**src/rtl/countdown_timer_if.sv**
```systemverilog
// Control and status bundle for countdown_timer: the controller drives load/start/stop,
// and the timer returns count and status flags.
interface countdown_timer_if #(
  parameter int unsigned DATA_WIDTH = 16
);
  logic                  load;
  logic [DATA_WIDTH-1:0] load_value;
  logic                  start;
  logic                  stop;
  logic                  reload_mode;
  logic [DATA_WIDTH-1:0] count;
  logic                  running;
  logic                  expired;
  logic                  alarm;

  modport master (
    output load, load_value, start, stop, reload_mode,
    input  count, running, expired, alarm
  );

  modport slave (
    input  load, load_value, start, stop, reload_mode,
    output count, running, expired, alarm
  );
endinterface

```
**src/rtl/countdown_timer.sv**
```systemverilog
// Loadable down-counter with pause/resume, optional auto-reload and a one-cycle alarm
// pulse on every expiry or reload.
module countdown_timer #(
  parameter int unsigned DATA_WIDTH = 16
) (
  input  logic             clk,
  input  logic             resetn,
  countdown_timer_if.slave bus
);

  typedef enum logic [1:0] {
    IDLE    = 2'd0,
    RUN     = 2'd1,
    PAUSED  = 2'd2,
    EXPIRED = 2'd3
  } state_t;

  state_t                state_q, state_d;
  logic [DATA_WIDTH-1:0] count_q, count_d;
  logic [DATA_WIDTH-1:0] period_q, period_d;
  logic                  alarm_q, alarm_d;

  always_ff @(posedge clk) begin
    if (!resetn) begin
      state_q  <= IDLE;
      count_q  <= '0;
      period_q <= '0;
      alarm_q  <= 1'b0;
    end else begin
      state_q  <= state_d;
      count_q  <= count_d;
      period_q <= period_d;
      alarm_q  <= alarm_d;
    end
  end

  // Priority: load, then stop, then start, then the RUN decrement.
  always_comb begin
    state_d  = state_q;
    count_d  = count_q;
    period_d = period_q;
    alarm_d  = 1'b0;

    if (bus.load) begin
      count_d  = bus.load_value;
      period_d = bus.load_value;
      state_d  = IDLE;
    end else if (bus.stop) begin
      if (state_q == RUN) begin
        state_d = PAUSED;
      end
    end else if (bus.start && (state_q == IDLE || state_q == PAUSED) && count_q != '0) begin
      state_d = RUN;
    end else if (state_q == RUN) begin
      if (count_q > DATA_WIDTH'(1)) begin
        count_d = count_q - DATA_WIDTH'(1);
      end else if (count_q == DATA_WIDTH'(1)) begin
        alarm_d = 1'b1;
        if (bus.reload_mode) begin
          count_d = period_q;
        end else begin
          count_d = '0;
          state_d = EXPIRED;
        end
      end else begin
        // A zero count in RUN is unreachable; settle into EXPIRED rather than wrap.
        state_d = EXPIRED;
      end
    end
  end

  assign bus.count   = count_q;
  assign bus.running = (state_q == RUN);
  assign bus.expired = (state_q == EXPIRED);
  assign bus.alarm   = alarm_q;

endmodule

```
**src/flat_wrapper.sv**
```systemverilog
// flat-port wrapper written by rule: the top's interface ports become plain ports
module countdown_timer_flat 
#(
  parameter int unsigned DATA_WIDTH = 16
)
  (clk, resetn, bus_load, bus_load_value, bus_start, bus_stop, bus_reload_mode, bus_count, bus_running, bus_expired, bus_alarm);
  countdown_timer_if #(.DATA_WIDTH(DATA_WIDTH)) bus_i ();
  input  logic clk;
  input  logic resetn;
  input wire logic [$bits(bus_i.load)-1:0] bus_load;
  input wire logic [$bits(bus_i.load_value)-1:0] bus_load_value;
  input wire logic [$bits(bus_i.start)-1:0] bus_start;
  input wire logic [$bits(bus_i.stop)-1:0] bus_stop;
  input wire logic [$bits(bus_i.reload_mode)-1:0] bus_reload_mode;
  output wire logic [$bits(bus_i.count)-1:0] bus_count;
  output wire logic [$bits(bus_i.running)-1:0] bus_running;
  output wire logic [$bits(bus_i.expired)-1:0] bus_expired;
  output wire logic [$bits(bus_i.alarm)-1:0] bus_alarm;
  assign bus_i.load = bus_load;
  assign bus_i.load_value = bus_load_value;
  assign bus_i.start = bus_start;
  assign bus_i.stop = bus_stop;
  assign bus_i.reload_mode = bus_reload_mode;
  assign bus_count = bus_i.count;
  assign bus_running = bus_i.running;
  assign bus_expired = bus_i.expired;
  assign bus_alarm = bus_i.alarm;
  countdown_timer #(.DATA_WIDTH(DATA_WIDTH)) u_core (.clk(clk), .resetn(resetn), .bus(bus_i));
endmodule
```
**config.mk**
```make
export PLATFORM = ihp-sg13g2
export DESIGN_NAME = countdown_timer_flat
export DESIGN_NICKNAME = d
export VERILOG_FILES = /design/src/rtl/countdown_timer_if.sv /design/src/rtl/countdown_timer.sv /design/src/flat_wrapper.sv
export SDC_FILE = /design/constraint.sdc
export NUM_CORES = 1
export LEC_CHECK = 0
export ABC_AREA = 1
export BUFFER_PORTS_ARGS = -buffer_cell sg13g2_buf_4
export CAP_MARGIN = 20
export CORE_AREA = 18 18 119 122
export DETAILED_ROUTE_END_ITERATION = 10
export DIE_AREA = 0 0 137 140
export GPL_TIMING_DRIVEN = 1
export PLACE_DENSITY_LB_ADDON = 0.2
export SLEW_MARGIN = 40
export SYNTH_ARGS = -nofsm -noshare
export SYNTH_HDL_FRONTEND = slang
export SYNTH_SLANG_ARGS = --single-unit
```
**constraint.sdc**
```tcl
create_clock -name clk -period 1.55 [get_ports clk]
set_clock_uncertainty 0.05 [all_clocks]
set_input_delay 0.0775 -clock clk [delete_from_list [all_inputs] [get_ports clk]]
set_output_delay 0.0775 -clock clk [all_outputs]
set_load 0.01 [all_outputs]
```
**After elaboration in Yosys (flattened, before gate mapping)**

Cells that the tools add are included.

- Bitwise gates (word level): 2
- Muxes and demuxes: 15
- Shift-type cells: 0
- $lt $le $gt $ge: 1
- Reductions and logical operators: 12
- Multiply operators: 0
- Add/sub/neg operators: 1
- Eq/ne operators: 9
- Div/mod/pow operators: 0

Operator list:

| kind | count |
|---|---|
| $mux 16 | 7 |
| $eq 16x1->1 const B | 1 |
| $gt 16x1->1 const B | 1 |
| $reduce_bool 16->1 | 1 |
| $sub 16x1->16 const B | 1 |
| $mux 2 | 7 |
| $reduce_and 4->1 | 2 |
| $reduce_or 6->1 | 1 |
| $eq 2x2->1 const B | 2 |
| $ne 2x2->1 const B | 2 |
| $ne 4x3->1 const B | 1 |
| $reduce_bool 2->1 | 2 |
| $ne 3x2->1 const B | 1 |
| $reduce_bool 3->1 | 1 |
| $eq 2x1->1 const B | 1 |
| $logic_and 1x1->1 | 2 |
| $logic_not 2->1 | 1 |
| $ne 2x1->1 const B | 1 |
| $not 1->1 | 2 |
| $reduce_or 2->1 | 1 |
| $logic_or 1x1->1 | 1 |
| $mux 1 | 1 |

- Bits in read-only memories: 0
- Flip-flop bits (word level): 35
- Bits in latches: 0
- Memories: 0
- Output and inout bits: 19
- Memory bits (writable): 0

**Depth between registers and ports, before layout**

Gate-level depths: netlist of run 1.

- Depth after elaboration: 7
- Gate-level depth with buffers: 11

**Worst setup path after synthesis of run 1**

OpenSTA, ideal clock, no wires.

- Kind: reg2reg
- Start: register u_core.count_q[0], in the netlist u_core.bus.count[0]
- End: register u_core.count_q[14], in the netlist u_core.bus.count[14]
- Path slack: 0.303 ns
- Required time: 1.377 ns
- Buffers on the path: 1
- Clock period less this slack: 1.247 ns
- Setup time: 0.123 ns
- Cell stages (with the launch flop): 10
- Arrival: 1.074 ns
- Path through: dfrbpq_1 -> nor2_2 -> nand2_2 -> nor2_2 -> nand2_2 -> nand2_2 -> nand2_2 -> buf_8 -> o21ai_1 -> a21oi_1

- Word-level cells in the longest chain between the ends: 6

RTL lines:

| item | RTL line | RTL |
|---|---|---|
| start, declared | countdown_timer.sv:19 | `logic [DATA_WIDTH-1:0] count_q, count_d;` |
| start signal, assigned | countdown_timer.sv:31 | `count_q <= count_d;` |
| $sub 16x1->16 / $gt 16x1->1 (equally long branches) | countdown_timer.sv:56, countdown_timer.sv:55 |  |
| $mux 16 | countdown_timer.sv:55 | `if (count_q > DATA_WIDTH'(1)) begin` |
| $mux 16 | countdown_timer.sv:54 | `end else if (state_q == RUN) begin` |
| $mux 16 | countdown_timer.sv:52 | `end else if (bus.start && (state_q == IDLE \|\| state_q == PAUSED) && count_q != '0) begin` |
| $mux 16 | countdown_timer.sv:48 | `end else if (bus.stop) begin` |
| $mux 16 | countdown_timer.sv:44 | `if (bus.load) begin` |

Several ways; a longest one is shown, not always the timed one. The select of a mux whose other input is x is not followed.
A chain may end at the register's enable or synchronous reset.

**Final worst setup path of run 1**

- Start: register u_core.count_q[9], in the netlist u_core.bus.count[9]
- End: register u_core.count_q[13], in the netlist u_core.bus.count[13]

The elaborated chain is that of the path after synthesis.

==> results_dict.tcl, run 1 <==
set metrics [dict create \
    status "finished clean" \
    start_util 0.383 \
    antenna_found_initial 0 \
    synthSimpleGateAreaFrac 0.329 \
    gr-total-overflow 0 \
    insertion_delay_ps 230 \
    ys_seq_area_frac 0.437 \
    post-route-period-util 0.901 \
    power_switching_uw 462 \
    p_seq_frac 0.614 \
    dr_total_vias 2143 \
    tns_ps 0 \
    relSlewSlack 0.929 \
    grt_pass1_wl_um 13300 \
    hold_path.class "input port to register" \
    remaining_drc_errors 0 \
    wl_um 8350 \
    cpMaxStageDelayCell "dfrbpq_1" \
    maxCapViolations 0 \
    worst_ep_required_time_ps 1600 \
    max_freq_mhz 716 \
    num_rows 27 \
    power_leakage_nw 337 \
    grt_pass1_vias 2277 \
    antenna_cells 0 \
    vdd_drop_max_uv 6720 \
    layout_min_cycle_time_ps 1400 \
    tap_cells 0 \
    cellPowerDensity_nw_per_um2 414 \
    critPathLaunchType "register" \
    grt_max_degree 9 \
    yosys.area.top_type "dfrbpq_1" \
    synthCells 293 \
    synthToLayoutAreaGrowth_pct 32.8 \
    final_cell_mix "nand2_1, buf_4, dfrbpq_1, tiehi, a21oi_1" \
    synth_top_area_frac 0.437 \
    cts_tree "built" \
    power_frac_comb 0.180 \
    layout_commonest_cell "nand2_1" \
    clockBufferDepth 2 \
    place_congestion 0.479 \
    htreeDepth 3 \
    drtPass1Iterations 4 \
    yosys_warnings 1 \
    synth_xor_area_frac 0.0407 \
    drt-metal2-wl_um 4430 \
    route.metal4.wl_um 131 \
    ys_ff_latch 35 \
    finalHoldViolations 0 \
    ios 41 \
    wl_metal3_um 3790 \
    rsz0062_at_grt "false" \
    clock_sinks 35 \
    setup_violations 0 \
    critPathCaptureType "register" \
    path_class "register to register" \
    synth_comb_area_leader "simple AND/OR/NAND/NOR gates" \
    numCtsBuffers 9 \
    path_common_cell "nand2_2" \
    ant_nets 0 \
    clkTransAtPathRegs_ps 40 \
    cpPeakStageDelay_ps 230 \
    drtIter0Drc 143 \
    numPortBuffers 40 \
    worst_pin_slew_ps 178 \
    stdcell_area_um2 5210 \
    slew_viol_final 0 \
    power_frac_clock 0.207 \
    die_w_um 137 \
    placed_cell_area_um2 4790 \
    cp_max_fo 8 \
    wire_per_inst_um 20.4 \
    place_hpwl_um 6570 \
    avgSynthCellArea_um2 13.4 \
    synth.mux.area_fraction 0 \
    path_cells "nor2_1 -> nand2_2 -> nor3_2 -> nand2_2 -> nand2_2 -> nand2_2 -> buf_2 -> o21ai_1 -> a21oi_1" \
    vias_per_cell 5.24 \
    design.die.area_um2 19200 \
    synth_area_leaders "dfrbpq_1, nand2_1, a21oi_1, nand3_1, o21ai_1" \
    drv_fanout 0 \
    swShare 0.214 \
    syn_area_um2 3930 \
    worstPathArrival_ps 1450 \
    ys_types 24 \
    p_int_mw 1.69 \
    cts_root_buf "buf_4" \
    synth_compound_area_frac 0.134 \
    drive_gt1_frac 0.156 \
    coreArea_um2 10200 \
    grt.total_usage 0.0627 \
    die_h_um 140 \
    fin_nets 428 \
]
registers in the layout, indices dropped and copies added, names as in the netlist:
| name | cells |
|---|---|
| u_core.bus.count | 16 |
| u_core.state_q | 2 |
| u_core.bus.alarm | 1 |
| u_core.period_q | 16 |
layout make-up:
type	count	area, um^2
Clock buffer	9	131
Timing Repair Buffer	82	1020
Clock inverter	5	27.2
Sequential cell	35	1710
Fill cell	638	5030
Tie cell	35	254
Multi-Input combinational cell	227	1980
Inverter	16	88.9
path summary, 6_finish.rpt:
kind	startpoint	endpoint	slack (ps)	cells past startpoint
setup / recovery	u_core.bus.count[9]	u_core.bus.count[13]	150	9
hold / removal	bus_load_value[6]	u_core.period_q[6]	7	3
setup reg to reg	u_core.bus.count[9]	u_core.bus.count[13]	150	9
hold reg to reg	u_core.period_q[14]	u_core.period_q[14]	250	2
cells by family after synthesis:
logic type,after synthesis
flops,35
xor+xnor,11
other cells,1
compound gates,57
buf+inv,30
simple gates,159
cells in the mapped netlist (all sizes together):
master  number
tiehi        1
nand3       27
nor4         1
nand4        1
xnor2        6
a22oi        1
nand2b       3
inv         16
xor2         5
o21ai       21
dfrbpq      35
nor2b       16
a21oi       35
nand2       89
nor2        17
buf         14
nor3         5
what timing repair did:
item	4_1_cts	5_1_grt
setup endpoints to repair	0	10
hold endpoints to repair	13	1
resized for setup	0	2
setup buffers	0	4
hold buffers	13	1
power by group through the flow:
stage               Combinational (mW)  Sequential (mW)  Clock (mW)
finish                           0.387             1.32       0.446
global route                     0.430             1.33       0.503
CTS                              0.381             1.32       0.459
detailed placement               0.358             1.34           0
global placement                 0.356             1.34           0
floorplan                        0.220             1.34           0
metal layers:
layer,up-vias,track usage,share of wire
Metal1,1177,-,-
Metal2,938,0.158,0.53
Metal5,-,0,0
Metal4,0,0,0.016
Metal3,28,0.100,0.45
through the flow:
step | hold WS [ps] | power, mW | util | instances | worst slack [ps]
2_1_floorplan | 88.2 | 1.56 | - | 327 | 303
3_3_place_gp | 188 | 1.69 | 0.468 | 377 | 143
3_5_place_dp | 195 | 1.69 | 0.468 | 377 | 95.6
4_1_cts | 2.64 | 2.16 | 0.504 | 404 | 83.2
5_1_grt | 0.258 | 2.26 | 0.509 | 409 | 36.3
6_report | 6.56 | 2.16 | 0.509 | 409 | 153
worst max-delay path: cells and delay by family, from the launching register on:
family          cells  cell delay [ps]
compound gates      2              160
simple gates        6              700
flops               1              230
buf+inv             1              160
(Power assumes the default switching activity.)
==> run 2, diff against run 1 <==
- MAX_ROUTING_LAYER: unset -> Metal4
==> run 2 against run 1 <==
- via count fell by 0.51%
- combinational power barely moved
- global-route usage rose by 2.5 points
- wire length fell by 0.53%
- maximum frequency rose by 2.6%
- critical path depth rose by 2
- worst setup slack improved by 35 ps
- clock power barely moved
- sequential power barely moved
- worst hold slack barely moved
- final cell count did not move
- first-iteration DRC count fell by 3.5%
==> results_dict.tcl, run 2 (synthesis gave the netlist of run 1 again) <==
set metrics [dict create \
    highest_layer "Metal4" \
    grt_pass1_vias 2278 \
    min_path_cells 3 \
    worst_pin_slew_ps 174 \
    worstPathArrival_ps 1410 \
    tns_ps 0 \
    antenna_found_initial 0 \
    die_w_um 137 \
    design.die.area_um2 19200 \
    finalHoldViolations 0 \
    wire_per_inst_um 20.3 \
    cp-endpoint "u_core.bus.count[10]" \
    p_total_mw 2.15 \
    cts_tree "built" \
    dp_cells 377 \
    power_leakage_nw 337 \
    vdd_drop_max_uv 6790 \
    vias_per_cell 5.21 \
    insertion_delay_ps 220 \
    timing.rr.end "u_core.bus.count[10]" \
    numCtsBuffers 9 \
    hold_path.class "input port to register" \
    coreArea_um2 10200 \
    die_h_um 140 \
    tap_cells 0 \
    place_hpwl_um 6570 \
    antenna_cells 0 \
    drtIter0Drc 138 \
    maxCapViolations 0 \
    htreeDepth 3 \
    synthToLayoutAreaGrowth_pct 33.0 \
    num_rows 27 \
    cellPowerDensity_nw_per_um2 412 \
    layout_commonest_cell "nand2_1" \
    post-route-period-util 0.879 \
    grt_max_degree 9 \
    startpoint "u_core.bus.count[9]" \
    drt-metal2-wl_um 4370 \
    remaining_drc_errors 0 \
    critPathLaunchType "register" \
    worst_ep_required_time_ps 1590 \
    numPortBuffers 40 \
    drv_fanout 0 \
    dr_total_vias 2132 \
    multi_input_area_um2 1980 \
    crit-reg2reg-launch "u_core.bus.count[9]" \
    final_cell_mix "nand2_1, buf_4, dfrbpq_1, tiehi, a21oi_1" \
    finalNonFillerCells 409 \
    cts_root_buf "buf_4" \
    fin_util 0.510 \
    seq_area_um2 1710 \
    grt.total_usage 0.0877 \
    start_util 0.383 \
    layout_min_cycle_time_ps 1360 \
    clockBufferDepth 2 \
    status "finished clean" \
    slew_viol_final 0 \
    finalHoldWorstSlack_ps 6.29 \
    worstRegToRegCells 11 \
    reg2reg_setup_slack_ps 190 \
    fillers 636 \
    drive_gt1_frac 0.161 \
    place_congestion 0.588 \
    wl_metal3_um 3770 \
    fin_nets 428 \
    wl_um 8310 \
    clkTransAtPathRegs_ps 40 \
    rsz0062_at_grt "false" \
    gr-total-overflow 0 \
    ant_nets 0 \
    critPathCaptureType "register" \
    path_class "register to register" \
    ios 41 \
    cp_max_fo 8 \
    setup_violations 0 \
    clock_sinks 35 \
    route.metal4.wl_um 168 \
    max_freq_mhz 734 \
    drtPass1Iterations 4 \
    relSlewSlack 0.931 \
    grt_pass1_wl_um 13300 \
]
[run 2: changes by cell type in the layout (fill, tap and decap cells not counted)]
cell   before  now
buf_4      49   50
buf_2       2    3
buf_1      26   24
[run 2: layer usage]
layer / GRT usage / up-vias
Metal1: - / 1178
Metal2: 0.159 / 930
Metal3: 0.100 / 24
Metal4: 0 / 0
Metal5: - / -
[run 2: worst min path at each step]
stage / start / to
2_1_floorplan: bus_stop / u_core.bus.alarm
3_3_place_gp: bus_stop / u_core.bus.alarm
3_5_place_dp: bus_stop / u_core.bus.alarm
4_1_cts: bus_load_value[2] / u_core.period_q[2]
5_1_grt: bus_load_value[2] / u_core.period_q[2]
6_report: bus_load_value[6] / u_core.period_q[6]
[run 2: stage by stage]
stage               area [um^2]  worst slack [ps]
global placement           4790               143
finish                     5220               188
global route               5220              36.0
CTS                        5160              83.2
detailed placement         4790              95.6
floorplan                  4170               303
[run 2: area by class of cell]
cell class,instances,share of cell area
Clock buffer,9,0.0250
Clock inverter,5,0.00521
Inverter,16,0.0170
Multi-Input combinational cell,227,0.379
Sequential cell,35,0.328
Tie cell,35,0.0486
Timing Repair Buffer,82,0.196
[run 2: critical path, stage by stage (launching register included)]
cell and delay (ps):
dfrbpq_1 230, nor2_1 120, nand2_2 100, nor3_2 120, nand2_2 100, buf_4 90
nand2_2 40, inv_2 40, buf_1 140, nand2_1 70, nand2_1 60, a21oi_1 70
[run 2: repair_timing]
item / CTS / global route
setup buffers: 0 / 4
hold buffers: 13 / 1
endpoints found under the setup margin: 0 / 10
resized for setup: 0 / 2
hold endpoints to repair: 13 / 1
[run 2: power breakdown]
part | internal (mW) | total (mW) | switching, mW
clock network | 0.222 | 0.444 | 0.222
logic | 0.185 | 0.387 | 0.202
registers | 1.29 | 1.32 | 0.0356
==> run 3, diff against run 2 <==
- clock period: 1.55 -> 1.1 ns (I/O delays scaled with it)
==> run 3 against run 2 <==
- the flow now finishes with violations (negative setup slack)
- non-clock buffer count up 48
- core utilization up 6.5 points
- cell area up 13%
- clock power up 50%
- final cell count up 12%
- via count up 9.0%
- critical path depth unchanged
- total power up 49%
- die area unchanged
- sequential share of layout area down 3.5 points
- sequential cell count unchanged
- global-route usage up 1.1 points
- largest cell class unchanged
- largest power group unchanged
- highest routed layer unchanged
==> results_dict.tcl, run 3 (synthesis gave the netlist of run 1 again) <==
set metrics [dict create \
    gr-total-overflow 0 \
    max_freq_mhz 842 \
    grt_pass1_wl_um 15100 \
    antenna_cells 0 \
    relSlewSlack 0.922 \
    cp_max_fo 3 \
    worstRegToRegCells 11 \
    finalHoldViolations 0 \
    path_class "register to register" \
    coreArea_um2 10200 \
    critPathCaptureType "register" \
    critPathTopFamily "simple AND/OR/NAND/NOR gates" \
    ant_nets 0 \
    wire_per_inst_um 20.2 \
    post-route-period-util 1.08 \
    drv_fanout 0 \
    rsz0062_at_grt "true" \
    vdd_drop_max_uv 4210 \
    antenna_found_initial 0 \
    design.die.area_um2 19200 \
    grt_max_degree 9 \
    finalHoldWorstSlack_ps 19.3 \
    route.metal4.wl_um 125 \
    crit-reg2reg-launch "u_core.bus.count[0]" \
    htreeDepth 3 \
    cts_tree "built" \
    die_h_um 140 \
    startpoint "u_core.bus.count[0]" \
    cp-endpoint "u_core.bus.count[1]" \
    synthToLayoutAreaGrowth_pct 50.0 \
    remaining_drc_errors 0 \
    clkTransAtPathRegs_ps 50 \
    fin_nets 476 \
    drtIter0Drc 135 \
    drt-metal2-wl_um 5260 \
    path_buf_inv 3 \
    place_congestion 0.569 \
    path_cells "inv_1 -> nor2_1 -> nand2_1 -> nor2_1 -> nand3_1 -> buf_4 -> nand3_1 -> buf_1 -> nand2_1 -> nand2_1 -> a21oi_2" \
    violations "negative setup slack" \
    setup_violations 17 \
    die_w_um 137 \
    clock_sinks 35 \
    numPortBuffers 40 \
    cpPeakStageDelay_ps 200 \
    cp.depth 11 \
    hold_path.class "input port to register" \
    dp_cells 417 \
    dr_total_vias 2323 \
    worst_ep_required_time_ps 1160 \
    wl_metal3_um 3870 \
    vias_per_cell 5.06 \
    grt.total_usage 0.0985 \
    p_total_mw 3.21 \
    numCtsBuffers 9 \
    path_common_cell "nand2_1" \
    place_hpwl_um 7250 \
    timing.rr.end "u_core.bus.count[1]" \
    slew_viol_final 0 \
    finalNonFillerCells 459 \
    fin_util 0.575 \
    maxCapViolations 0 \
    insertion_delay_ps 230 \
    critPathLaunchType "register" \
    tap_cells 0 \
    wl_um 9250 \
    worst_pin_slew_ps 197 \
    fillers 614 \
    layout_min_cycle_time_ps 1190 \
    drtPass1Iterations 4 \
    setup_ws_ps -87.1 \
    grt_pass1_vias 2476 \
    min_path_cells 3 \
    final_cell_mix "nand2_1, buf_1, buf_4" \
    power_leakage_nw 301 \
    ios 41 \
    pre_cts_ws_ps -123 \
    num_rows 27 \
    layout_commonest_cell "nand2_1" \
    reg2reg_setup_slack_ps -90 \
    cpMaxStageDelayCell "dfrbpq_2" \
    cellPowerDensity_nw_per_um2 545 \
    cts_root_buf "buf_4" \
    status "complete, but fails checks" \
    clockBufferDepth 2 \
    start_util 0.383 \
    worstPathArrival_ps 1250 \
    drive_gt1_frac 0.233 \
]
[run 3: what timing repair did]
item	4_1_cts	5_1_grt
hold buffers	21	0
setup endpoints to repair	17	19
endpoints found under the hold margin	20	0
pin swaps	19	5
setup buffers	6	2
resized for setup	13	13
[run 3: area by class of cell]
class	count	area (um^2)	share of cell area
sequential	35	1730	0.293
inverter	16	88.9	0.0151
timing repair buffer	130	1560	0.265
clock inverter	5	27.2	0.00462
clock buffer	11	145	0.0246
tie	35	254	0.0431
multi-input combinational	227	2090	0.355
[run 3: routing by layer]
metal | global-route usage | part of all wire | up-vias
Metal4 | 0 | 0.014 | 0
Metal3 | 0.103 | 0.42 | 33
Metal2 | 0.191 | 0.57 | 1010
Metal1 | - | - | 1280
Metal5 | - | 0 | -
[run 3: power breakdown]
part           switching (mW)  internal [mW]
Clock                   0.334          0.334
Combinational           0.343          0.348
Sequential             0.0312           1.82
[run 3: worst min path at each step]
stage,start,to,slack (ps)
floorplan,bus_stop,u_core.bus.alarm,70
global placement,bus_stop,u_core.bus.alarm,160
detailed placement,bus_stop,u_core.bus.alarm,160
CTS,bus_load,u_core.bus.count[4],10
global route,bus_load,u_core.bus.count[4],10
finish,bus_load,u_core.bus.count[4],20
[run 3: through the flow]
| stage | TNS (ps) | cell area [um^2] |
|---|---|---|
| after floorplan | -1190 | 4200 |
| after global placement | -1100 | 5230 |
| after detailed placement | -1670 | 5230 |
| after CTS | -1250 | 5820 |
| after global routing | -2930 | 5890 |
| final | -1250 | 5890 |
[run 3: tightest hold or removal path, delay by kind of cell]
| family | cells | cell delay, ps |
|---|---|---|
| compound gates | 2 | 140 |
| buf+inv | 1 | 80 |
